<file path="src/rtl/despachador_ascensores_if.sv">
// Signal bundle between the dispatcher, the floor-request FIFO and both elevator units.
interface despachador_ascensores_if;
  logic       fifo_empty;
  logic [1:0] fifo_dout;
  logic       fifo_rd_en;
  logic [1:0] piso_asc_1;
  logic [1:0] piso_asc_2;
  logic       ocupado_asc_1;
  logic       ocupado_asc_2;
  logic [2:0] destino_asc_1;
  logic [2:0] destino_asc_2;
  logic [1:0] asignado;
  logic [7:0] errores;

  modport master (
    output fifo_empty, fifo_dout, piso_asc_1, piso_asc_2, ocupado_asc_1, ocupado_asc_2,
    input  fifo_rd_en, destino_asc_1, destino_asc_2, asignado, errores
  );

  modport slave (
    input  fifo_empty, fifo_dout, piso_asc_1, piso_asc_2, ocupado_asc_1, ocupado_asc_2,
    output fifo_rd_en, destino_asc_1, destino_asc_2, asignado, errores
  );
endinterface

</file>
<file path="src/rtl/despachador_ascensores.sv">
// Pops floor requests one at a time and hands each to the closer free elevator.
// Optional DESPACHO_ALTERNADO_EN: equal-distance ties alternate between elevators.
module despachador_ascensores #(
  parameter int unsigned ACK_TIMEOUT = 1023
) (
  input  logic                     clk,
  input  logic                     reset_n,
  despachador_ascensores_if.slave  bus
);

  localparam int unsigned TIMER_W = $clog2(ACK_TIMEOUT + 1);
  localparam int unsigned ERR_W   = 8;
  localparam logic [ERR_W-1:0] ERR_MAX = '1;

  typedef enum logic [2:0] {
    IDLE,
    POP,
    CAPTURE,
    DECIDE,
    ISSUE1,
    ISSUE2
  } state_t;

  state_t               state;
  logic [1:0]           req;
  logic [TIMER_W-1:0]   timer;

  logic [1:0]           dist_1_c;
  logic [1:0]           dist_2_c;
  logic                 pick_2_c;
  logic                 ack_c;
  logic                 timeout_c;

`ifdef DESPACHO_ALTERNADO_EN
  logic                 tie_sel;
  logic                 tie_c;
  assign tie_c = !bus.ocupado_asc_1 && !bus.ocupado_asc_2 && (dist_1_c == dist_2_c);
`endif

  // Elevator choice: a lone free elevator wins, otherwise the nearer one; ties to asc_1 unless alternating.
  always_comb begin
    dist_1_c = (req >= bus.piso_asc_1) ? (req - bus.piso_asc_1) : (bus.piso_asc_1 - req);
    dist_2_c = (req >= bus.piso_asc_2) ? (req - bus.piso_asc_2) : (bus.piso_asc_2 - req);
    pick_2_c = 1'b0;
    if (bus.ocupado_asc_1)
      pick_2_c = 1'b1;
    else if (bus.ocupado_asc_2)
      pick_2_c = 1'b0;
    else if (dist_2_c < dist_1_c)
      pick_2_c = 1'b1;
`ifdef DESPACHO_ALTERNADO_EN
    else if (dist_2_c == dist_1_c)
      pick_2_c = tie_sel;
`endif
  end

  assign ack_c     = (state == ISSUE1) ? bus.ocupado_asc_1 : bus.ocupado_asc_2;
  assign timeout_c = (timer == TIMER_W'(ACK_TIMEOUT - 1));

  always_ff @(posedge clk or negedge reset_n) begin
    if (!reset_n) begin
      state             <= IDLE;
      req               <= '0;
      timer             <= '0;
      bus.fifo_rd_en    <= 1'b0;
      bus.destino_asc_1 <= '0;
      bus.destino_asc_2 <= '0;
      bus.asignado      <= '0;
      bus.errores       <= '0;
`ifdef DESPACHO_ALTERNADO_EN
      tie_sel           <= 1'b0;
`endif
    end else begin
      bus.fifo_rd_en <= 1'b0;
      case (state)
        IDLE: begin
          if (!bus.fifo_empty) begin
            state          <= POP;
            bus.fifo_rd_en <= 1'b1;
          end
        end
        POP: state <= CAPTURE;
        CAPTURE: begin
          req   <= bus.fifo_dout;
          state <= DECIDE;
        end
        // Both busy: hold the request here; no further pops until it is placed.
        DECIDE: begin
          if (!(bus.ocupado_asc_1 && bus.ocupado_asc_2)) begin
            timer <= '0;
            if (pick_2_c) begin
              state             <= ISSUE2;
              bus.destino_asc_2 <= {1'b1, req};
              bus.asignado      <= 2'b10;
            end else begin
              state             <= ISSUE1;
              bus.destino_asc_1 <= {1'b1, req};
              bus.asignado      <= 2'b01;
            end
`ifdef DESPACHO_ALTERNADO_EN
            if (tie_c)
              tie_sel <= ~tie_sel;
`endif
          end
        end
        // Acknowledge takes priority; on timeout the request is dropped and counted.
        ISSUE1, ISSUE2: begin
          if (ack_c || timeout_c) begin
            state             <= IDLE;
            bus.destino_asc_1 <= '0;
            bus.destino_asc_2 <= '0;
            if (!ack_c && (bus.errores != ERR_MAX))
              bus.errores <= bus.errores + ERR_W'(1);
          end else begin
            timer <= timer + TIMER_W'(1);
          end
        end
        default: state <= IDLE;
      endcase
    end
  end

endmodule
</file>
<file path="src/flat_wrapper.sv">
// flat-port wrapper written by rule: the top's interface ports become plain ports
module despachador_ascensores_flat 
#(
  parameter int unsigned ACK_TIMEOUT = 1023
)
  (clk, reset_n, bus_fifo_empty, bus_fifo_dout, bus_piso_asc_1, bus_piso_asc_2, bus_ocupado_asc_1, bus_ocupado_asc_2, bus_fifo_rd_en, bus_destino_asc_1, bus_destino_asc_2, bus_asignado, bus_errores);
  despachador_ascensores_if bus_i ();
  input  logic clk;
  input  logic reset_n;
  input wire logic [$bits(bus_i.fifo_empty)-1:0] bus_fifo_empty;
  input wire logic [$bits(bus_i.fifo_dout)-1:0] bus_fifo_dout;
  input wire logic [$bits(bus_i.piso_asc_1)-1:0] bus_piso_asc_1;
  input wire logic [$bits(bus_i.piso_asc_2)-1:0] bus_piso_asc_2;
  input wire logic [$bits(bus_i.ocupado_asc_1)-1:0] bus_ocupado_asc_1;
  input wire logic [$bits(bus_i.ocupado_asc_2)-1:0] bus_ocupado_asc_2;
  output wire logic [$bits(bus_i.fifo_rd_en)-1:0] bus_fifo_rd_en;
  output wire logic [$bits(bus_i.destino_asc_1)-1:0] bus_destino_asc_1;
  output wire logic [$bits(bus_i.destino_asc_2)-1:0] bus_destino_asc_2;
  output wire logic [$bits(bus_i.asignado)-1:0] bus_asignado;
  output wire logic [$bits(bus_i.errores)-1:0] bus_errores;
  assign bus_i.fifo_empty = bus_fifo_empty;
  assign bus_i.fifo_dout = bus_fifo_dout;
  assign bus_i.piso_asc_1 = bus_piso_asc_1;
  assign bus_i.piso_asc_2 = bus_piso_asc_2;
  assign bus_i.ocupado_asc_1 = bus_ocupado_asc_1;
  assign bus_i.ocupado_asc_2 = bus_ocupado_asc_2;
  assign bus_fifo_rd_en = bus_i.fifo_rd_en;
  assign bus_destino_asc_1 = bus_i.destino_asc_1;
  assign bus_destino_asc_2 = bus_i.destino_asc_2;
  assign bus_asignado = bus_i.asignado;
  assign bus_errores = bus_i.errores;
  despachador_ascensores #(.ACK_TIMEOUT(ACK_TIMEOUT)) u_core (.clk(clk), .reset_n(reset_n), .bus(bus_i));
endmodule
</file>
<file path="config.mk">
export PLATFORM = ihp-sg13g2
export DESIGN_NAME = despachador_ascensores_flat
export DESIGN_NICKNAME = d
export VERILOG_FILES = /design/src/rtl/despachador_ascensores_if.sv /design/src/rtl/despachador_ascensores.sv /design/src/flat_wrapper.sv
export SDC_FILE = /design/constraint.sdc
export NUM_CORES = 1
export LEC_CHECK = 0
export ABC_CLOCK_PERIOD_IN_PS = 2150
export BUFFER_PORTS_ARGS = -buffer_cell sg13g2_buf_1
export CAP_MARGIN = 20
export CORE_AREA = 24 24 100 103
export DETAILED_ROUTE_END_ITERATION = 6
export DIE_AREA = 0 0 124 127
export HOLD_SLACK_MARGIN = 0.1
export PLACE_DENSITY_LB_ADDON = 0.1
export SYNTH_ARGS = -nofsm -noshare
export SYNTH_HDL_FRONTEND = slang
export SYNTH_SLANG_ARGS = --single-unit
export TNS_END_PERCENT = 20
</file>
<file path="constraint.sdc">
create_clock -name clk -period 2.15 [get_ports clk]
set_input_delay 0.215 -clock clk [delete_from_list [all_inputs] [get_ports clk]]
set_output_delay 0.215 -clock clk [all_outputs]
set_load 0.02 [all_outputs]
</file>
---- After elaboration in Yosys (flattened, before gate mapping) ----
Cells that the tools add are included.
storage, ports and cells
  logic and storage cells ................. 67
  input port bits ......................... 11
  output and inout bits ................... 17
  flip-flop bits (word level) ............. 32
cells by class
  bitwise logic cells ..................... 1
  muxes and demuxes ....................... 23
  reduce and logical (&&, ||, !) cells .... 13
  order comparisons ....................... 3
  equal/unequal tests ..................... 13
  add/subtract/negate cells ............... 6
operators with widths
  operator                                                                 count
  3-bit two-way mux                                                        7
  10-bit two-way mux                                                       2
  10-bit case mux with 2 select lines                                      1
  3-bit case mux with 5 select lines                                       1
  3-bit case mux with 2 select lines                                       2
  10-bit by 1-bit adder with 10-bit output, second input constant          1
  10-bit == test, second input constant                                    1
  3-bit AND reduction                                                      3
  8-bit by 1-bit adder with 8-bit output, second input constant            1
  2-bit inequality test, second input constant                             4
  8-bit inequality test, second input constant                             1
  4-bit AND reduction                                                      2
  2-bit subtractor                                                         4
  1-bit two-way mux                                                        7
  3-bit by 2-bit == test with 1-bit output, second input constant          2
  3-bit == test, second input constant                                     2
  2-bit two-way mux                                                        3
  2-bit greater-or-equal comparator                                        2
  2-bit by 1-bit inequality test with 1-bit output, second input constant  2
  3-bit by 1-bit == test with 1-bit output, second input constant          1
  3-bit zero test                                                          1
  1-bit logical AND                                                        2
  2-bit < comparator                                                       1
  2-bit AND reduction                                                      1
  5 further kinds                                                          5

---- Logic depth before layout (Yosys ltp) ----
Gate-level depths: netlist of the first run.
  depth after elaboration ................. 9
  depth in mapped cells ................... 7
  depth with buffers taken out ............ 6

---- Worst setup path after synthesis of the first run ----
OpenSTA, ideal clock, no wires.
  path type ............................... reg2reg
  start point ............................. reg u_core.timer[3]
  end point ............................... reg u_core.bus.errores[5] (netlist name)
  slack ................................... 928 ps
  data required time ...................... 2025 ps
  cell stages (with the launch flop) ...... 7
  arrival ................................. 1097 ps
  period minus slack after synthesis ...... 1222 ps
  path buffers ............................ 0
  setup time .............................. 125 ps
  cell sequence ........................... dfrbpq_1 > nand3_1 > or4_1 > nor3_2 > nor2b_2 > nand3_1 > xnor2_1
on the way
  cells in the longest elaborated chain, start to end .. 3
RTL lines
  element                        RTL line                       RTL
  start, declared                despachador_ascensores.sv:26   logic [TIMER_W-1:0] timer;
  start signal, assigned         despachador_ascensores.sv:115  timer <= timer + TIMER_W'(1);
  10-bit == test                 despachador_ascensores.sv:58   assign timeout_c = (timer == TIMER_W'(ACK_TIMEOUT - 1));
  1-bit logical OR               despachador_ascensores.sv:108  if (ack_c || timeout_c) begin
  3-bit AND reduction (no line)  --
No other way between the ends.
A chain may end at the register's enable or synchronous reset.

---- Final worst setup path of the first run ----
  start point ............................. reg u_core.state[1]
  end point ............................... reg u_core.bus.errores[5] (netlist name)
on the way
  cells in the longest elaborated chain, start to end .. 5
  elaborated cells between the ends (all ways) .. 8
  classes of those cells .................. eq/ne (2); mux (1); reduce/logical (5)
RTL lines
  element                          RTL line                                                    RTL
  start, declared                  despachador_ascensores.sv:24                                state_t state;
  start signal, assigned           despachador_ascensores.sv:62                                state <= IDLE;
  start signal, assigned           despachador_ascensores.sv:78                                state <= POP;
  start signal, assigned           despachador_ascensores.sv:82                                POP: state <= CAPTURE;
  3-bit == test                    despachador_ascensores.sv:57, despachador_ascensores.sv:75
  1-bit two-way mux                despachador_ascensores.sv:57                                assign ack_c = (state == ISSUE1) ? bus.ocupado_asc_1 : bus.ocupado_asc_2;
  1-bit zero test                  despachador_ascensores.sv:112                               if (!ack_c && (bus.errores != ERR_MAX))
  1-bit logical AND                despachador_ascensores.sv:112
  3-bit AND reduction (no line) *  --
Every way passes the cells marked *; elsewhere a longest branch is shown, timed or not.

==> results by group, run 1 <==
Drt
  – DRC: 0
  – Avg WL per Cell: 24.01 um
  – Vias/cell: ~6.2
  – Total Wirelength: roughly 5.4 mm
  – Drt pass-1 iters: 4
  – Vias: around 1,400
  – Antenna viol nets, final: 0
  – Initial DRC count: 70

CTS
  – H-tree depth: 3
  – Clk slew on worst S/H paths: around 0.040 ns
  – Post-CTS Resized: 0
  – Postcts setup bufs: 0
  – CTS root buf: buf_4
  – Clock buffer depth: 2
  – CTS tree: done
  – Skew-Pair Late Insertion Delay: 0.22 ns
  – Post-CTS Hold Buffers: 0
  – CTS buffer count: 9
  – Clk sink count: 32

Pwr
  – Psw: between 0.0004 and 0.0005 W
  – Clk pwr share: ~16%
  – Power per standard cell area: 541.6 mW/mm^2
  – Switch share: between 20% and 30%
  – Internal: 0.001356 W
  – Leak Pwr: between 150 and 200 nW
  – Combinational fraction of design power: 26.0%
  – Share of power burned in registers: 58.2%
  – Overall power: approximately 0.0018 W
  – Peak VDD IR: 3.392 mV

Timing
  – # setup viols final: 0
  – Max-fanout violation count: 0
  – Final period util: between 60% and 70%
  – Max Fclk: 709.2 MHz
  – RSZ-0062 raised after global routing: false
  – Slew HR: 88.37%
  – Final hold viol count: 0
  – Fin Clk Skew: about 0.004 ns
  – Tmin final: between 1 and 1.5 ns
  – Final Max Tran Viols: 0
  – Setup_tns: 0 ns
  – Worst Max-Slew Pin Slew: 0.2916 ns

Flow run
  – Max cap viols: 0

Finish
  – # diodes: 0
  – Final net count: 237
  – Fillers: just over 300
  – Area grow syn2layout: 11.13%
  – Share of layout cells above drive strength 1: under 10%

Yosys
  – Post-synthesis xor/xnor area fraction: under 10%
  – Synth top area cells: dfrbpq_1, nor2_1, a21oi_1, o21ai_1, nand2_1
  – Mux contribution to synthesized area: between 2 and 3%
  – Mapped Avg Cell Area: 16.57 sq um
  – Number of distinct library cells after synthesis: 29
  – Compound-gate portion of the synthesized area: a little under an eighth
  – Simple-gate share of the synthesized area: roughly 27%
  – Yosys reg bits: 32
  – Synth Instances: 184
  – Post-synthesis sequential area ratio: about half
  – Mapped Area: just over 0.003 sq mm
  – Largest area contributor in the netlist: dfrbpq_1
  – Syn nets: 195
  – Main combinational cell family by area after synthesis: simple AND/OR/NAND/NOR gates
  – Area share of the largest cell type after synthesis: about 51%
  – Yosys warnings: 1

Floorplan
  – Starting density of the core: 53.16%
  – Tap Cells: 0
  – Die Span X: around 120 um
  – Die area: around 0.016 sq mm
  – Core area: between 0.005 and 0.006 sq mm
  – Chip Height: around 130 um
  – Core Rows: 20
  – Io pins: 28

Min path
  – Min-delay worst type: in -> reg
  – Hold Path Depth: 2

Critical path
  – Crit Path Max Fanout: 7
  – Worst setup EP type: flop
  – Reg2Reg Setup Slack: 0.74 ns
  – CP Launch Type: flop
  – CP Class: reg -> reg
  – Reg2Reg Depth: 7
  – Data required, critical path: approximately 2.3 ns
  – Arr. time, crit path: 1.51 ns

Placed design
  – # port buffers: 27
  – Gpl congestion: 0.5062
  – Detailed Place HPWL: between 4 and 5 mm

Global routing
  – Vias in the first global route: approximately 1,500
  – GR Overflow Total: 0
  – Total Routing Usage GR: 5.026%
  – Antenna violations before repair: 0
  – First-pass GRT wire length: between 8 and 9 mm
  – Pin count of the biggest net entering global routing: 9

Status
  – Outcome: completed
[final timing paths]
path | startpoint | to
worst min-delay path | bus_fifo_empty | u_core.bus.fifo_rd_en$_DFF_PN0_
worst max register to register | u_core.state[1]$_DFFE_PN0P_ | u_core.bus.errores[5]$_DFFE_PN0P_
min in group asynchronous | reset_n | u_core.bus.destino_asc_2[2]$_DFFE_PN0P_
worst max-delay path | u_core.state[1]$_DFFE_PN0P_ | u_core.bus.errores[5]$_DFFE_PN0P_
worst min register to register | u_core.bus.errores[5]$_DFFE_PN0P_ | u_core.bus.errores[5]$_DFFE_PN0P_
max in group asynchronous | reset_n | u_core.bus.errores[5]$_DFFE_PN0P_
[sequential cells by signal, indices dropped and copies added (netlist names)]
| name | cells |
|---|---|
| u_core.state | 3 |
| u_core.timer | 10 |
| u_core.bus.asignado | 2 |
| u_core.bus.destino_asc_2 | 3 |
| u_core.bus.errores | 8 |
| u_core.req | 2 |
| u_core.bus.destino_asc_1 | 3 |
| u_core.bus.fifo_rd_en | 1 |
[worst max-delay path, cell delays in order, from the launching register on]
cell and delay [ns]:
dfrbpq_1 0.20, buf_1 0.13, nor2b_2 0.13, nand3_1 0.24, nor3_2 0.20, nor2b_2 0.18, nand3_1 0.11, xnor2_1 0.10
[per-layer routing]
layer | GRT usage [%] | share of wire (%) | routed length [um]
Metal2 | 13.48 | 55 | 2977
Metal3 | 7.431 | 43 | 2302
Metal4 | 0 | 1.8 | 98
Metal5 | 0 | 0 | 0
[synth_stat cells (all sizes together)]
cell type,instances
inv,6
o21ai,14
and3,3
nor2,20
or2,4
dfrbpq,32
or4,2
a22oi,3
a21o,5
nor2b,9
mux2,5
nand4,2
and2,5
nand3,13
a221oi,1
nand3b,1
xnor2,4
nand2b,9
buf,2
nor3,5
nand2,17
xor2,5
nor4,3
a21oi,14
[metrics by stage]
| step | area, sq um | hold slack [ns] | setup WS, ns | instances | util (%) |
|---|---|---|---|---|---|
| 6_report | 3387 | 0.1304 | 0.7400 | 224 | 59.08 |
| 5_1_grt | 3387 | 0.1225 | 0.6078 | 224 | 59.08 |
| 4_1_cts | 3387 | 0.1243 | 0.7469 | 224 | 59.08 |
| 3_5_place_dp | 3257 | 0.2817 | 0.7571 | 215 | 56.80 |
| 3_3_place_gp | 3257 | 0.2690 | 0.7907 | 215 | 56.80 |
| 2_1_floorplan | 3048 | 0.2700 | 0.9279 | 184 | - |
[cell type report]
cell class,instances,area (sq um),share of cell area (%)
Sequential cell,32,1568,46.28
Multi-Input combinational cell,144,1417,41.83
Timing Repair Buffer,33,239.5,7.070
Clock buffer,9,130.6,3.856
Inverter,6,32.66,0.9641
[logic make-up after synthesis]
group | Yosys count
buffers and inverters | 8
AOI/OAI and AO/OA | 37
and+or+nand+nor | 93
DFF | 32
muxes | 5
xor gates and xnor gates | 9
[layout by cell type, fill, tap and decap left out, drive strengths merged]
| cell | instances |
|---|---|
| inv | 6 |
| buf | 42 |
| a21o | 5 |
| xnor2 | 4 |
| nor2b | 9 |
| a22oi | 3 |
| nor4 | 3 |
| a21oi | 14 |
| nand3b | 1 |
| xor2 | 5 |
| nor3 | 5 |
| nand3 | 13 |
| nor2 | 20 |
| nand4 | 2 |
| and2 | 5 |
| o21ai | 14 |
| nand2b | 9 |
| and3 | 3 |
| a221oi | 1 |
| nand2 | 17 |
| dfrbpq | 32 |
| or2 | 4 |
| or4 | 2 |
| mux2 | 5 |
[power groups by stage]
| stage | Sequential (W) | Combinational [W] | Clock [W] |
|---|---|---|---|
| 4_1_cts | 0.00107 | 0.000484 | 0.000296 |
| 3_5_place_dp | 0.00108 | 0.000481 | 0 |
| 3_3_place_gp | 0.00107 | 0.000476 | 0 |
| 6_report | 0.00107 | 0.000477 | 0.000289 |
| 5_1_grt | 0.00108 | 0.000528 | 0.000318 |
| 2_1_floorplan | 0.00110 | 0.000330 | 0 |
Power figures use the tool's default switching activity.
==> run 2: changes to the inputs <==
--- a/config.mk
+++ b/config.mk
@@ -5,12 +5,13 @@
 export SDC_FILE = /design/constraint.sdc
 export NUM_CORES = 1
 export LEC_CHECK = 0
-export ABC_CLOCK_PERIOD_IN_PS = 2150
+export ABC_AREA = 1
+export ABC_CLOCK_PERIOD_IN_PS = 1200
 export BUFFER_PORTS_ARGS = -buffer_cell sg13g2_buf_1
 export CAP_MARGIN = 20
-export CORE_AREA = 24 24 100 103
+export CORE_AREA = 24 24 90 125
 export DETAILED_ROUTE_END_ITERATION = 6
-export DIE_AREA = 0 0 124 127
+export DIE_AREA = 0 0 114 149
 export HOLD_SLACK_MARGIN = 0.1
 export PLACE_DENSITY_LB_ADDON = 0.1
 export SYNTH_ARGS = -nofsm -noshare
==> constraint.sdc (replaced) <==
create_clock -name clk -period 1.2 [get_ports clk]
set_input_delay 0.12 -clock clk [delete_from_list [all_inputs] [get_ports clk]]
set_output_delay 0.12 -clock clk [all_outputs]
set_load 0.02 [all_outputs]
==> results by group, run 2 <==
Pwr
  – Leak Pwr: 182.1 nW (+13%)
  – Combinational fraction of design power: 30.5% (+4.5 points)
  – Internal: 0.002574 W (+90%)
  – Switch share: 28.33% (+2.3 points)
  – Peak VDD IR: 12.06 mV (+260%)
  – Power per standard cell area: 958.2 mW/mm^2 (+77%)
  – Clk pwr share: 14.2% (-1.5 points)
  – Psw: 0.001017 W (+110%)
  – Share of power burned in registers: 55.4% (-2.8 points)

Drt
  – Vias: 1,449 (+4.2%)
  – Antenna viol nets, final: 0 (unchanged)
  – Drt pass-1 iters: 4 (unchanged)
  – DRC: 0 (unchanged)
  – Total Wirelength: 5.266 mm (-2.1%)
  – Avg WL per Cell: 18.28 um (-24%)
  – Initial DRC count: 103 (+47%)
  – Vias/cell: 5.031 (-19%)

Timing
  – Final period util: 99.12% (+34 points)
  – Setup_tns: 0 ns (unchanged)
  – RSZ-0062 raised after global routing: true
  – Max Fclk: 840.8 MHz (+19%)
  – Max-fanout violation count: 0 (unchanged)
  – # setup viols final: 0 (unchanged)
  – Fin Clk Skew: 0.005579 ns (+0.001683 ns)
  – Final hold viol count: 0 (unchanged)
  – Slew HR: 91.01% (+2.6 points)
  – Worst Max-Slew Pin Slew: 0.2253 ns (-0.06621 ns)
  – Tmin final: 1.189 ns (-0.2206 ns)
  – Final Max Tran Viols: 0 (unchanged)

Finish
  – # diodes: 0 (unchanged)
  – Fillers: 388 (+26%)
  – Area grow syn2layout: 18.67%
  – Multi-input logic area: 0.001395 sq mm (-1.5%)
  – Largest register FFs: 10 (unchanged)
  – Commonest non-fill, non-tap cell in the layout: nand2_1
  – Largest regs: u_core.timer x10, u_core.bus.errores x8
  – Most frequent cells in the layout: nand2_1, buf_1, dfrbpq_1
  – Most flops, register: u_core.timer
  – Register area: 0.001571 sq mm (+0.23%)
  – Share of layout cells above drive strength 1: 13.54% (+7.3 points)
  – Final net count: 301 (+27%)
  – Final core occ: 58.00% (-1.1 points)

Global routing
  – Total Routing Usage GR: 4.660% (-0.37 points)
  – Pin count of the biggest net entering global routing: 9 (unchanged)
  – Antenna violations before repair: 0 (unchanged)
  – GR Overflow Total: 0 (unchanged)
  – Vias in the first global route: 1,411 (-2.8%)
  – First-pass GRT wire length: 8.301 mm (-6.0%)

CTS
  – CTS tree: done
  – CTS buffer count: 9 (unchanged)
  – Clk slew on worst S/H paths: 0.04 ns (about the same)
  – Skew-Pair Late Insertion Delay: 0.22 ns (about the same)
  – H-tree depth: 3 (unchanged)
  – CTS root buf: buf_4
  – Clk sink count: 32 (unchanged)
  – Clock buffer depth: 2 (unchanged)

Floorplan
  – Starting density of the core: 48.88% (-4.3 points)
  – Tap Cells: 0 (unchanged)
  – Core Rows: 26 (+30%)
  – Core area: 0.006463 sq mm (+13%)
  – Die area: 0.01699 sq mm (+7.9%)
  – Die Span X: 114 um (-8.1%)
  – Chip Height: 149 um (+17%)
  – Io pins: 28 (unchanged)

Yosys
  – Syn nets: 236 (+21%)
  – Yosys reg bits: 32 (unchanged)
  – Mapped Avg Cell Area: 14.04 sq um (-15%)
  – Post-synthesis sequential area ratio: 49.63% (-1.8 points)
  – Top-count cell post-synth: nand2_1
  – Largest area contributor in the netlist: dfrbpq_1
  – Mapped Area: 0.003159 sq mm (+3.6%)
  – Number of distinct library cells after synthesis: 21 (-28%)
  – Yosys warnings: 1 (unchanged)
  – Synth top area cells: dfrbpq_1, nand2_1, nor2_1, inv_1, o21ai_1
  – Synth Instances: 225 (+22%)
  – Area share of the largest cell type after synthesis: 49.63% (-1.8 points)
  – Synth cell count leaders: nand2_1, dfrbpq_1, inv_1
  – Commonest register cell after synthesis: dfrbpq_1

Flow run
  – Max cap viols: 0 (unchanged)

Status
  – Outcome: completed

Critical path
  – Crit path largest cell delay: 0.20 ns (-0.04 ns)
  – Worst setup EP type: flop
  – Data required, critical path: 1.31 ns (-0.94 ns)
  – Reg2Reg Depth: 12 (+5)
  – Worst path cell trace: inv_4, nor2_2, nand2_2, o21ai_1, nand3_1, buf_1, buf_1, buf_1, nand2_1, inv_1, nand2_1, nand2_1
  – Arr. time, crit path: 1.30 ns (-0.21 ns)
  – CP Launch Type: flop
  – Critical-path top delay cell: dfrbpq_2
  – Crit Path Max Fanout: 4 (-3)
  – CP Class: reg -> reg

Placed design
  – Gpl congestion: 0.4651 (-8.1%)
  – # port buffers: 27 (unchanged)
  – Detailed Place HPWL: 4.176 mm (-2.6%)

Min path
  – Hold Path Depth: 3 (+1)
  – Min-delay worst type: in -> reg
-- run 2: logic make-up (layout without fill, tap and decap cells) --
family / count (synthesis) / count (layout) / share of synthesized area, %
flip-flops: 32 / 32 / 49.63
XOR/XNOR: 7 / 7 / 3.217
buffers and inverters: 34 / 97 / 7.237
AO/OA/AOI/OAI: 30 / 30 / 9.018
AND/OR/NAND/NOR: 122 / 122 / 30.90
-- run 2: timing repair --
item | CTS | global route
setup endpoints to repair | 7 | 22
pin swaps | 1 | 4
hold buffers | 3 | 0
gates resized for setup | 0 | 13
setup buffers | 1 | 4
hold endpoints to repair | 3 | 0
-- run 2: per-layer routing --
layer,global-route usage [%],up-vias,wire length (um)
Metal1,-,853,-
Metal2,12.32,594,3158
Metal3,6.922,2,2086
Metal4,0,0,21
Metal5,0,-,0
-- run 2: worst paths after layout --
check | startpoint | endpoint | slack (ns)
max reg2reg | u_core.state[2]$_DFFE_PN0P_ | u_core.state[0]$_DFFE_PN0P_ | 0.01
min reg2reg | u_core.bus.destino_asc_1[2]$_DFFE_PN0P_ | u_core.bus.destino_asc_1[2]$_DFFE_PN0P_ | 0.28
max in group asynchronous | reset_n | u_core.bus.fifo_rd_en$_DFF_PN0_ | 0.69
min in group asynchronous | reset_n | u_core.bus.errores[2]$_DFFE_PN0P_ | 0.22
max | u_core.state[2]$_DFFE_PN0P_ | u_core.state[0]$_DFFE_PN0P_ | 0.01
min | bus_ocupado_asc_2 | u_core.timer[9]$_DFFE_PN0P_ | 0.21
-- run 2: critical path: cells and delay by family (launching register included) --
family	cells	cell delay, ns
buf+inv	5	0.29
compound gates	1	0.18
simple gates	6	0.39
flops	1	0.20
-- run 2: power by group through the flow --
stage          Sequential (W)  Clock, W  Combinational, W
5_1_grt               0.00202  0.000577           0.00124
2_1_floorplan         0.00211         0          0.000610
6_report              0.00199  0.000509           0.00109
3_5_place_dp          0.00200         0           0.00106
3_3_place_gp          0.00200         0           0.00106
4_1_cts               0.00199  0.000532           0.00107
-- run 2: cell type report --
| class | count | share of cell area, % |
|---|---|---|
| Sequential cell | 32 | 41.92 |
| Multi-Input combinational cell | 159 | 37.22 |
| Timing Repair Buffer | 56 | 12.15 |
| Inverter | 32 | 5.227 |
| Clock buffer | 9 | 3.485 |
-- run 2: per-stage QoR --
step	total power (W)	worst slack, ns	std cells	hold WS [ns]	area (sq um)
6_report	0.003592	0.01062	288	0.2079	3749
5_1_grt	0.003832	-0.06154	288	0.1904	3749
4_1_cts	0.003588	0.01192	284	0.1921	3665
3_5_place_dp	0.003059	-0.02581	271	0.2655	3478
3_3_place_gp	0.003053	-0.02818	271	0.2579	3478
2_1_floorplan	0.002719	0.04799	225	0.1781	3159
==> run 3: changes to the inputs <==
--- a/config.mk
+++ b/config.mk
@@ -5,13 +5,12 @@
 export SDC_FILE = /design/constraint.sdc
 export NUM_CORES = 1
 export LEC_CHECK = 0
-export ABC_AREA = 1
 export ABC_CLOCK_PERIOD_IN_PS = 1200
 export BUFFER_PORTS_ARGS = -buffer_cell sg13g2_buf_1
 export CAP_MARGIN = 20
-export CORE_AREA = 24 24 90 125
+export CORE_AREA = 24 24 89 123
 export DETAILED_ROUTE_END_ITERATION = 6
-export DIE_AREA = 0 0 114 149
+export DIE_AREA = 0 0 113 147
 export HOLD_SLACK_MARGIN = 0.1
 export PLACE_DENSITY_LB_ADDON = 0.1
 export SYNTH_ARGS = -nofsm -noshare
==> results by group, run 3 (synthesis results as in run 1) <==
Pwr
  – Leak Pwr: 163.0 nW (-11%)
  – Switch share: 26.19% (-2.1 points)
  – Overall power: 0.003489 W (-2.9%)
  – Combinational fraction of design power: 28.3% (-2.2 points)
  – Share of power burned in registers: 54.5% (-0.9 points)
  – Clk pwr share: 17.2% (+3.0 points)
  – Psw: 0.0009138 W (-10%)
  – Internal: 0.002575 W (about the same)
  – Peak VDD IR: 12.88 mV (+6.8%)
  – Power per standard cell area: 928.0 mW/mm^2 (-3.1%)

Global routing
  – Busiest grt layer: Metal2
  – Vias in the first global route: 1,468 (+4.0%)
  – Metal3 usage: 6.491% (-0.43 points)
  – Total Routing Usage GR: 5.363% (+0.70 points)
  – Metal4 track demand over resource: 0.02838% (+0.028 points)
  – Antenna violations before repair: 0 (unchanged)
  – GR Overflow Total: 0 (unchanged)
  – First-pass GRT wire length: 9.532 mm (+15%)
  – GR Layer Usage Metal2: 15.98% (+3.7 points)
  – Pin count of the biggest net entering global routing: 9 (unchanged)

Finish
  – Largest regs: u_core.timer x10, u_core.bus.errores x8
  – Commonest non-fill, non-tap cell in the layout: buf_1
  – Fillers: 339 (-13%)
  – Area grow syn2layout: 23.33%
  – Largest register FFs: 10 (unchanged)
  – Register area: 0.001573 sq mm (+0.12%)
  – Most frequent cells in the layout: buf_1, dfrbpq_1, nor2_1
  – Final net count: 268 (-11%)
  – # diodes: 0 (unchanged)
  – Multi-input logic area: 0.001450 sq mm (+3.9%)
  – Final core occ: 61.39% (+3.4 points)
  – Most flops, register: u_core.timer
  – Share of layout cells above drive strength 1: 10.69% (-2.9 points)

Drt
  – Total Wirelength: 6.049 mm (+15%)
  – DRC: 0 (unchanged)
  – Vias/cell: 5.989 (+19%)
  – Avg WL per Cell: 23.09 um (+26%)
  – Initial DRC count: 126 (+22%)
  – Antenna viol nets, final: 0 (unchanged)
  – Vias: 1,569 (+8.3%)
  – Drt pass-1 iters: 4 (unchanged)

Status
  – Outcome: completed

Timing
  – Tmin final: 1.179 ns (-0.01036 ns)
  – # setup viols final: 0 (unchanged)
  – RSZ-0062 raised after global routing: true
  – Fin Clk Skew: 0.006748 ns (+0.001169 ns)
  – Final hold viol count: 0 (unchanged)
  – Max Fclk: 848.2 MHz (+0.88%)
  – WHS: 0.1232 ns (-0.08467 ns)
  – Slew HR: 90.10% (-0.91 points)
  – Final period util: 98.25% (-0.86 points)
  – Worst Max-Slew Pin Slew: 0.2482 ns (+0.02285 ns)
  – Final Max Tran Viols: 0 (unchanged)
  – Max-fanout violation count: 0 (unchanged)

Placed design
  – Gpl congestion: 0.5166 (+11%)
  – Detailed Place HPWL: 4.707 mm (+13%)
  – # port buffers: 27 (unchanged)

Critical path
  – Most frequent CP cell: nand3_1
  – CP Launch Type: flop
  – Crit path largest cell delay: 0.25 ns (+0.05 ns)
  – CP Class: reg -> reg
  – Data required, critical path: 1.30 ns (about the same)
  – Worst path cell trace: nand3_1, or4_1, nor3_2, nor2b_2, nand3_1, xnor2_1
  – Arr. time, crit path: 1.28 ns (-0.02 ns)
  – Crit Path Max Fanout: 3 (-1)
  – Critical-path top delay cell: or4_1
  – Worst setup EP type: flop

CTS
  – Clk slew on worst S/H paths: 0.04 ns (about the same)
  – CTS buffer count: 9 (unchanged)
  – CTS root buf: buf_4
  – Clock buffer depth: 2 (unchanged)
  – Skew-Pair Late Insertion Delay: 0.22 ns (about the same)
  – Clk sink count: 32 (unchanged)
  – CTS tree: done
  – H-tree depth: 3 (unchanged)

Floorplan
  – Die area: 0.01661 sq mm (-2.2%)
  – Tap Cells: 0 (unchanged)
  – Core area: 0.006124 sq mm (-5.2%)
  – Starting density of the core: 49.78% (+0.90 points)
  – Io pins: 28 (unchanged)
  – Chip Height: 147 um (-1.3%)
  – Core Rows: 25 (-3.8%)
  – Die Span X: 113 um (-0.88%)

Flow run
  – Max cap viols: 0 (unchanged)

Min path
  – Min-delay worst type: in -> async
run 3: path summary, 6_finish.rpt:
kind / depth (start not counted) / slack [ns] / endpoint / from
hold / removal: 1 / 0.12 / u_core.bus.destino_asc_2[1]$_DFFE_PN0P_ / reset_n
max in group asynchronous: 3 / 0.69 / u_core.bus.errores[7]$_DFFE_PN0P_ / reset_n
hold reg to reg: 1 / 0.29 / u_core.timer[5]$_DFFE_PN0P_ / u_core.timer[5]$_DFFE_PN0P_
setup reg to reg: 6 / 0.02 / u_core.bus.errores[5]$_DFFE_PN0P_ / u_core.timer[7]$_DFFE_PN0P_
min in group clk: 5 / 0.25 / u_core.state[0]$_DFFE_PN0P_ / bus_ocupado_asc_1
setup / recovery: 6 / 0.02 / u_core.bus.errores[5]$_DFFE_PN0P_ / u_core.timer[7]$_DFFE_PN0P_
run 3: routing by layer:
metal	wire [um]	up-vias
Metal1	-	818
Metal2	3662	685
Metal3	2100	66
Metal4	286	0
Metal5	0	-
run 3: what timing repair did:
action,in CTS,in global routing
pin swaps,3,7
setup buffers,0,2
setup endpoints to repair,11,19
hold buffers,3,0
endpoints found under the hold margin,3,0
resized for setup,3,7
run 3: cell type report:
cell class	instances	area share, %
Clock buffer	16	4.826
Inverter	6	0.8687
Multi-Input combinational cell	144	38.56
Sequential cell	32	41.84
Timing Repair Buffer	64	13.90
run 3: stage by stage:
stage / area (sq um) / setup slack [ns] / instances / setup TNS [ns]
CTS: 3720 / -0.006540 / 260 / -0.006540
floorplan: 3050 / 0.01476 / 184 / 0
detailed placement: 3466 / -0.07066 / 241 / -0.2125
global route: 3759 / -0.06995 / 262 / -0.3515
finish: 3759 / 0.02098 / 262 / 0
global placement: 3466 / -0.02605 / 241 / -0.05181
run 3: power groups by stage:
stage	registers, W	logic [W]	clock network [W]
2_1_floorplan	0.00197	0.000592	0
3_3_place_gp	0.00190	0.000942	0
3_5_place_dp	0.00191	0.000968	0
4_1_cts	0.00190	0.000979	0.000621
5_1_grt	0.00192	0.00111	0.000668
6_report	0.00190	0.000986	0.000602
run 3: critical path, delay by kind of cell, from the launching register on:
kind	cells	cell delay (ns)
AND/OR/NAND/NOR	5	0.77
flip-flops	1	0.19
XOR/XNOR	1	0.11
